===== config.mk =====
export PLATFORM = ihp-sg13g2
export DESIGN_NAME = reg_file
export DESIGN_NICKNAME = d
export VERILOG_FILES = /design/src/rtl/rv_pkg.sv /design/src/rtl/reg_file_rd_port.sv /design/src/rtl/reg_file.sv
export SDC_FILE = /design/constraint.sdc
export NUM_CORES = 2
export LEC_CHECK = 0
export BUFFER_PORTS_ARGS = -buffer_cell sg13g2_buf_2
export CORE_MARGIN = 25
export CORE_UTILIZATION = 55
export DETAILED_ROUTE_END_ITERATION = 16
export PLACE_DENSITY = 0.73
export SLEW_MARGIN = 20
export SYNTH_ARGS = -nofsm -noshare
export SYNTH_HDL_FRONTEND = slang
export SYNTH_SLANG_ARGS = --single-unit

===== constraint.sdc =====
create_clock -name clk -period 23.1 [get_ports clk]
set_clock_uncertainty 0.2 [all_clocks]
set_input_delay 4.62 -clock clk [delete_from_list [all_inputs] [get_ports clk]]
set_output_delay 4.62 -clock clk [all_outputs]
set_load 0.05 [all_outputs]

===== src/rtl/rv_pkg.sv =====
// rtl/rv_pkg.sv - shared RV32I datapath widths and ABI register indices
package rv_pkg;

   localparam int XLEN = 32;
   localparam int NREG = 32;
   localparam int AW   = 5;

   typedef logic [XLEN-1:0] xword_t;
   typedef logic [AW-1:0]   reg_idx_t;

   localparam int REG_ZERO = 0;

   localparam reg_idx_t RA = 5'd1;
   localparam reg_idx_t SP = 5'd2;
   localparam reg_idx_t GP = 5'd3;
   localparam reg_idx_t TP = 5'd4;
   localparam reg_idx_t T0 = 5'd5;
   localparam reg_idx_t A0 = 5'd10;
   localparam reg_idx_t A1 = 5'd11;

endpackage


===== src/rtl/reg_file_rd_port.sv =====
// rtl/reg_file_rd_port.sv - combinational register read mux with x0 forced to zero
module reg_file_rd_port
   import rv_pkg::*;
#(
   parameter int XLEN = rv_pkg::XLEN,
   parameter int NREG = rv_pkg::NREG,
   parameter int AW   = rv_pkg::AW
) (
   input  logic [AW-1:0]   addr,
   input  logic [XLEN-1:0] regs [NREG],
   output logic [XLEN-1:0] data
);

   // Masking here as well as on the write side keeps x0 at zero even if the
   // storage slot were ever disturbed.
   assign data = (addr == AW'(REG_ZERO)) ? '0 : regs[addr];

endmodule


===== src/rtl/reg_file.sv =====
// rtl/reg_file.sv - RV32I integer register file, one write port, three async read ports
module reg_file
   import rv_pkg::*;
#(
   parameter int XLEN = rv_pkg::XLEN,
   parameter int NREG = rv_pkg::NREG,
   parameter int AW   = rv_pkg::AW
) (
   input  logic            clk,
   input  logic            rst,
   input  logic            reg_write,
   input  logic [AW-1:0]   rd_addr,
   input  logic [XLEN-1:0] rd_data,
   input  logic [AW-1:0]   rs1_addr,
   input  logic [AW-1:0]   rs2_addr,
   output logic [XLEN-1:0] rs1_data,
   output logic [XLEN-1:0] rs2_data,
   input  logic [AW-1:0]   dbg_addr,
   output logic [XLEN-1:0] dbg_data
);

   logic [XLEN-1:0] regs [NREG];

   assign regs[0] = '0;

   // Slot 0 has no flop at all, so writes to x0 simply have nowhere to land.
   for (genvar g = 1; g < NREG; g++) begin : g_reg
      always_ff @(posedge clk or posedge rst) begin
         if (rst) begin
            regs[g] <= '0;
         end else if (reg_write && (rd_addr == AW'(g))) begin
            regs[g] <= rd_data;
         end
      end
   end

   // Reads deliberately see only stored state: rd_data comes back through the
   // ALU from these outputs, so forwarding it would close a combinational loop.
   reg_file_rd_port #(.XLEN(XLEN), .NREG(NREG), .AW(AW)) u_rs1 (
      .addr (rs1_addr),
      .regs (regs),
      .data (rs1_data)
   );

   reg_file_rd_port #(.XLEN(XLEN), .NREG(NREG), .AW(AW)) u_rs2 (
      .addr (rs2_addr),
      .regs (regs),
      .data (rs2_data)
   );

   reg_file_rd_port #(.XLEN(XLEN), .NREG(NREG), .AW(AW)) u_dbg (
      .addr (dbg_addr),
      .regs (regs),
      .data (dbg_data)
   );

endmodule


==> results.py <==
metrics = {
    "worst_setup_path": {
        "critPathTopFamily": "buffers and inverters",
        "cp.arrival_ns": 7.53,
        "critical_path.cell_chain": "buf_2 -> buf_1 -> buf_1 -> buf_1 -> buf_1 -> buf_1 -> buf_1 -> mux2_1 -> a22oi_1 -> inv_1 -> mux4_1 -> mux2_1 -> buf_2",
        "critical_path.max_stage_delay_ns": 0.36,
        "end_kind": "output port",
        "worst_r2r_setup_slack_ns": 22.40,
        "critPathMaxFanout": 8,
        "worst_r2r_path_depth": 1,
        "critPathMostFrequentCell": "buf_1",
        "r2r_start": "regs[226]",
        "cp_data_required_time_ns": 18.28,
        "reg2reg_capture_point": "regs[226]",
        "crit_buf_inv": 9,
        "kind_of_critical_path": "in2out",
        "worst_setup_path_start_kind": "input port",
        "timing.critical_path.slowest_stage_cell": "buf_1",
    },
    "final_layout": {
        "largest_register_ff_count": 992,
        "fillerInstances": 9884,
        "final_cell_mix": "1223 x mux2_1, 992 x dfrbpq_1, 812 x buf_1",
        "synthToLayoutAreaGrowth_pct": 4.18,
        "num_antenna_cells": 0,
        "most_common_library_cell_in_the_layout_ignoring_fill_and_taps": "mux2_1",
        "multiInputGateArea_um2": 57000,
        "final_stage_net_count": 4905,
        "drive_gt1_share_pct": 8.02,
        "seq_area_um2": 48600,
        "stdcell_count": 4852,
        "top_regs": "regs: 992 flops",
        "largest-register": "regs",
    },
    "die": {
        "floorplan.core_area_um2": 210000,
        "floorplan_row_count": 121,
        "top_level_ports": 151,
        "dieArea_um2": 260000,
        "initial_utilization_pct": 55.4,
        "die_w_um": 510,
        "die_h_um": 510,
        "well_tap_count": 0,
    },
    "worst_hold_path": {
        "hp-start": "regs[712]",
        "endpoint_of_the_worst_hold_timing_path": "regs[712]",
        "hold_path_class": "reg2reg",
        "worstHoldPathCells": 1,
    },
    "drt": {
        "detail_route.drc_violations": 0,
        "via_count": 42600,
        "drt_iter0_drc": 3230,
        "drt.antenna.violating_nets": 0,
        "detail_route.wl_per_cell_um": 58.2,
        "drt_pre_antenna_iters": 5,
        "drt-vias-per-instance": 8.77,
        "finalWirelength_um": 282000,
    },
    "clocking": {
        "source_to_sink_clock_delay_at_the_later_pin_of_the_worst_skew_pair_ns": 0.41,
        "ctsLongestPathBuffers": 4,
        "cts.sink_count": 992,
        "clock_tree.root_cell": "buf_16",
        "cts_tree": "done",
        "cts_repair_resize_count": 0,
        "post_cts_hold_fix_bufs": 0,
        "postCtsSetupRepairBufs": 0,
        "cts.htree.levels": 5,
        "clk_transition_reported_paths_ns": 0.02,
        "num_cts_buffers": 173,
    },
    "pwr": {
        "power-per-cell-area_nw_per_um2": 46.3,
        "cell_internal_pwr_mw": 4.42,
        "combinationalPowerShare_pct": 16.4,
        "cellLeakagePower_nw": 6510,
        "peakVddDrop_v": 0.000785,
        "seq_power_share_pct": 53.5,
        "power_spent_charging_and_discharging_nets_mw": 1.18,
        "p_clk_share_pct": 30.0,
        "power_switching_share_pct": 21.1,
        "totalPowerFinal_mw": 5.61,
    },
    "synthesis": {
        "synth.cell_area_um2": 116000,
        "synth_top_cells_by_area": "dfrbpq_1 42%, mux4_1 23%, mux2_1 19%",
        "synth_flop_cell": "dfrbpq_1",
        "muxShareOfSynthArea_pct": 43.0,
        "yosysWarningCount": 1,
        "syn_area_per_cell_um2": 27.2,
        "syn-num-nets": 4331,
        "synth_simple_gate_area_share_pct": 2.79,
        "synth-xor-area-share_pct": 0,
        "synth_compound_area_share_pct": 3.33,
        "combinational_family_with_the_most_area_after_synthesis": "multiplexers",
        "synth_cell_type_count": 34,
        "ys_seq_area_share_pct": 41.8,
        "yosys_register_bits": 992,
        "area_share_of_the_largest_cell_type_after_synthesis_pct": 41.8,
        "postSynthCellCount": 4276,
        "synth_top_area_cell": "dfrbpq_1",
    },
    "global_route": {
        "track_usage_pct": 13.6,
        "antenna_found_initial": 1,
        "grt_max_degree": 17,
        "grt_first_pass_wirelength_um": 397000,
        "grt_pass1_vias": 43400,
        "sum_of_overflow_across_all_layers_after_global_routing": 0,
    },
    "sta": {
        "maxSlewViolCount": 0,
        "setup_repair_after_global_routing_missed_its_margin": "false",
        "min_period_over_period_pct": 53.4,
        "max_freq_ghz": 0.0810,
        "slew_headroom_pct": 54.0,
        "setup_viol": 0,
        "finalHoldViolCount": 0,
        "tightestPinTransition_ns": 1.15,
        "layout_min_cycle_time_ns": 12.35,
        "setup_total_negative_slack_ns": 0,
        "worst_slack_ns": 10.75,
        "fanout_violations": 1,
    },
    "run": {
        "maxCapViolCount": 0,
    },
    "placed_design": {
        "io_buffer_count": 150,
        "dp.cells": 4675,
        "gp_routability_congestion": 0.503,
        "dp_hpwl_um": 208000,
        "detailedPlace.worstSlack_ns": 10.77,
    },
    "outcome": {
        "violations_in_the_final_reports": "max-fanout violations",
        "run_status": "finished with violations",
    },
}
## power groups by stage
| stage | logic, mW | registers [mW] | clock network [mW] |
|---|---|---|---|
| floorplan | 0.772 | 3.07 | 0 |
| global placement | 0.898 | 3.00 | 0 |
| detailed placement | 0.909 | 3.01 | 0 |
| finish | 0.921 | 3.00 | 1.68 |
| CTS | 0.915 | 2.99 | 1.67 |
| global route | 0.973 | 3.03 | 1.73 |
## logic make-up (layout without fill, tap and decap cells)
kind of cell / after synthesis / count (layout)
muxes: 1962 / 1962
buffers and inverters: 595 / 1171
and+or+nand+nor: 376 / 376
DFF: 992 / 992
AOI/OAI and AO/OA: 351 / 351
## worst max path at each step
stage,start,cells past startpoint,slack [ns],endpoint
global route,rs2_addr[0],11,10.62,rs2_data[29]
global placement,rs2_addr[0],11,10.85,rs2_data[29]
detailed placement,rs2_addr[0],11,10.77,rs2_data[29]
finish,rs1_addr[0],13,10.75,rs1_data[8]
floorplan,rst,1,1.46,regs[0]
CTS,rs2_addr[0],11,10.75,rs2_data[29]
## per-layer routing
layer | global-route usage (%) | up-vias | share of wire (%) | wire (um)
Metal3 | 23.3 | 1620 | 48 | 135000
Metal4 | 0.523 | 45 | 4.6 | 13100
Metal5 | 0.120 | - | 0.31 | 864
Metal2 | 31.2 | 21500 | 47 | 134000
Metal1 | - | 19400 | - | -
## Yosys cell counts (51+ instances only)
master,number
a22oi_1,147
buf_4,100
buf_8,236
o21ai_1,73
a221oi_1,77
mux4_1,716
mux2_1,1223
buf_1,138
a21oi_1,53
dfrbpq_1,992
nand2_1,143
nor2b_1,51
## final cells by class
cell class	instances	area share (%)
Multi-Input combinational cell	2689	47.1
Clock buffer	177	6.63
Timing Repair Buffer	962	5.99
Sequential cell	992	40.1
Inverter	32	0.145
## metrics by stage
| step | util, % | area (um2) | hold slack [ns] |
|---|---|---|---|
| 2_1_floorplan | - | 116000 | 0.116 |
| 3_3_place_gp | 53.9 | 113000 | 0.129 |
| 3_5_place_dp | 53.9 | 113000 | 0.133 |
| 4_1_cts | 57.7 | 121000 | 0.142 |
| 5_1_grt | 57.7 | 121000 | 0.149 |
| 6_report | 57.7 | 121000 | 0.140 |
No activity file was read; power rests on OpenSTA's default activity.
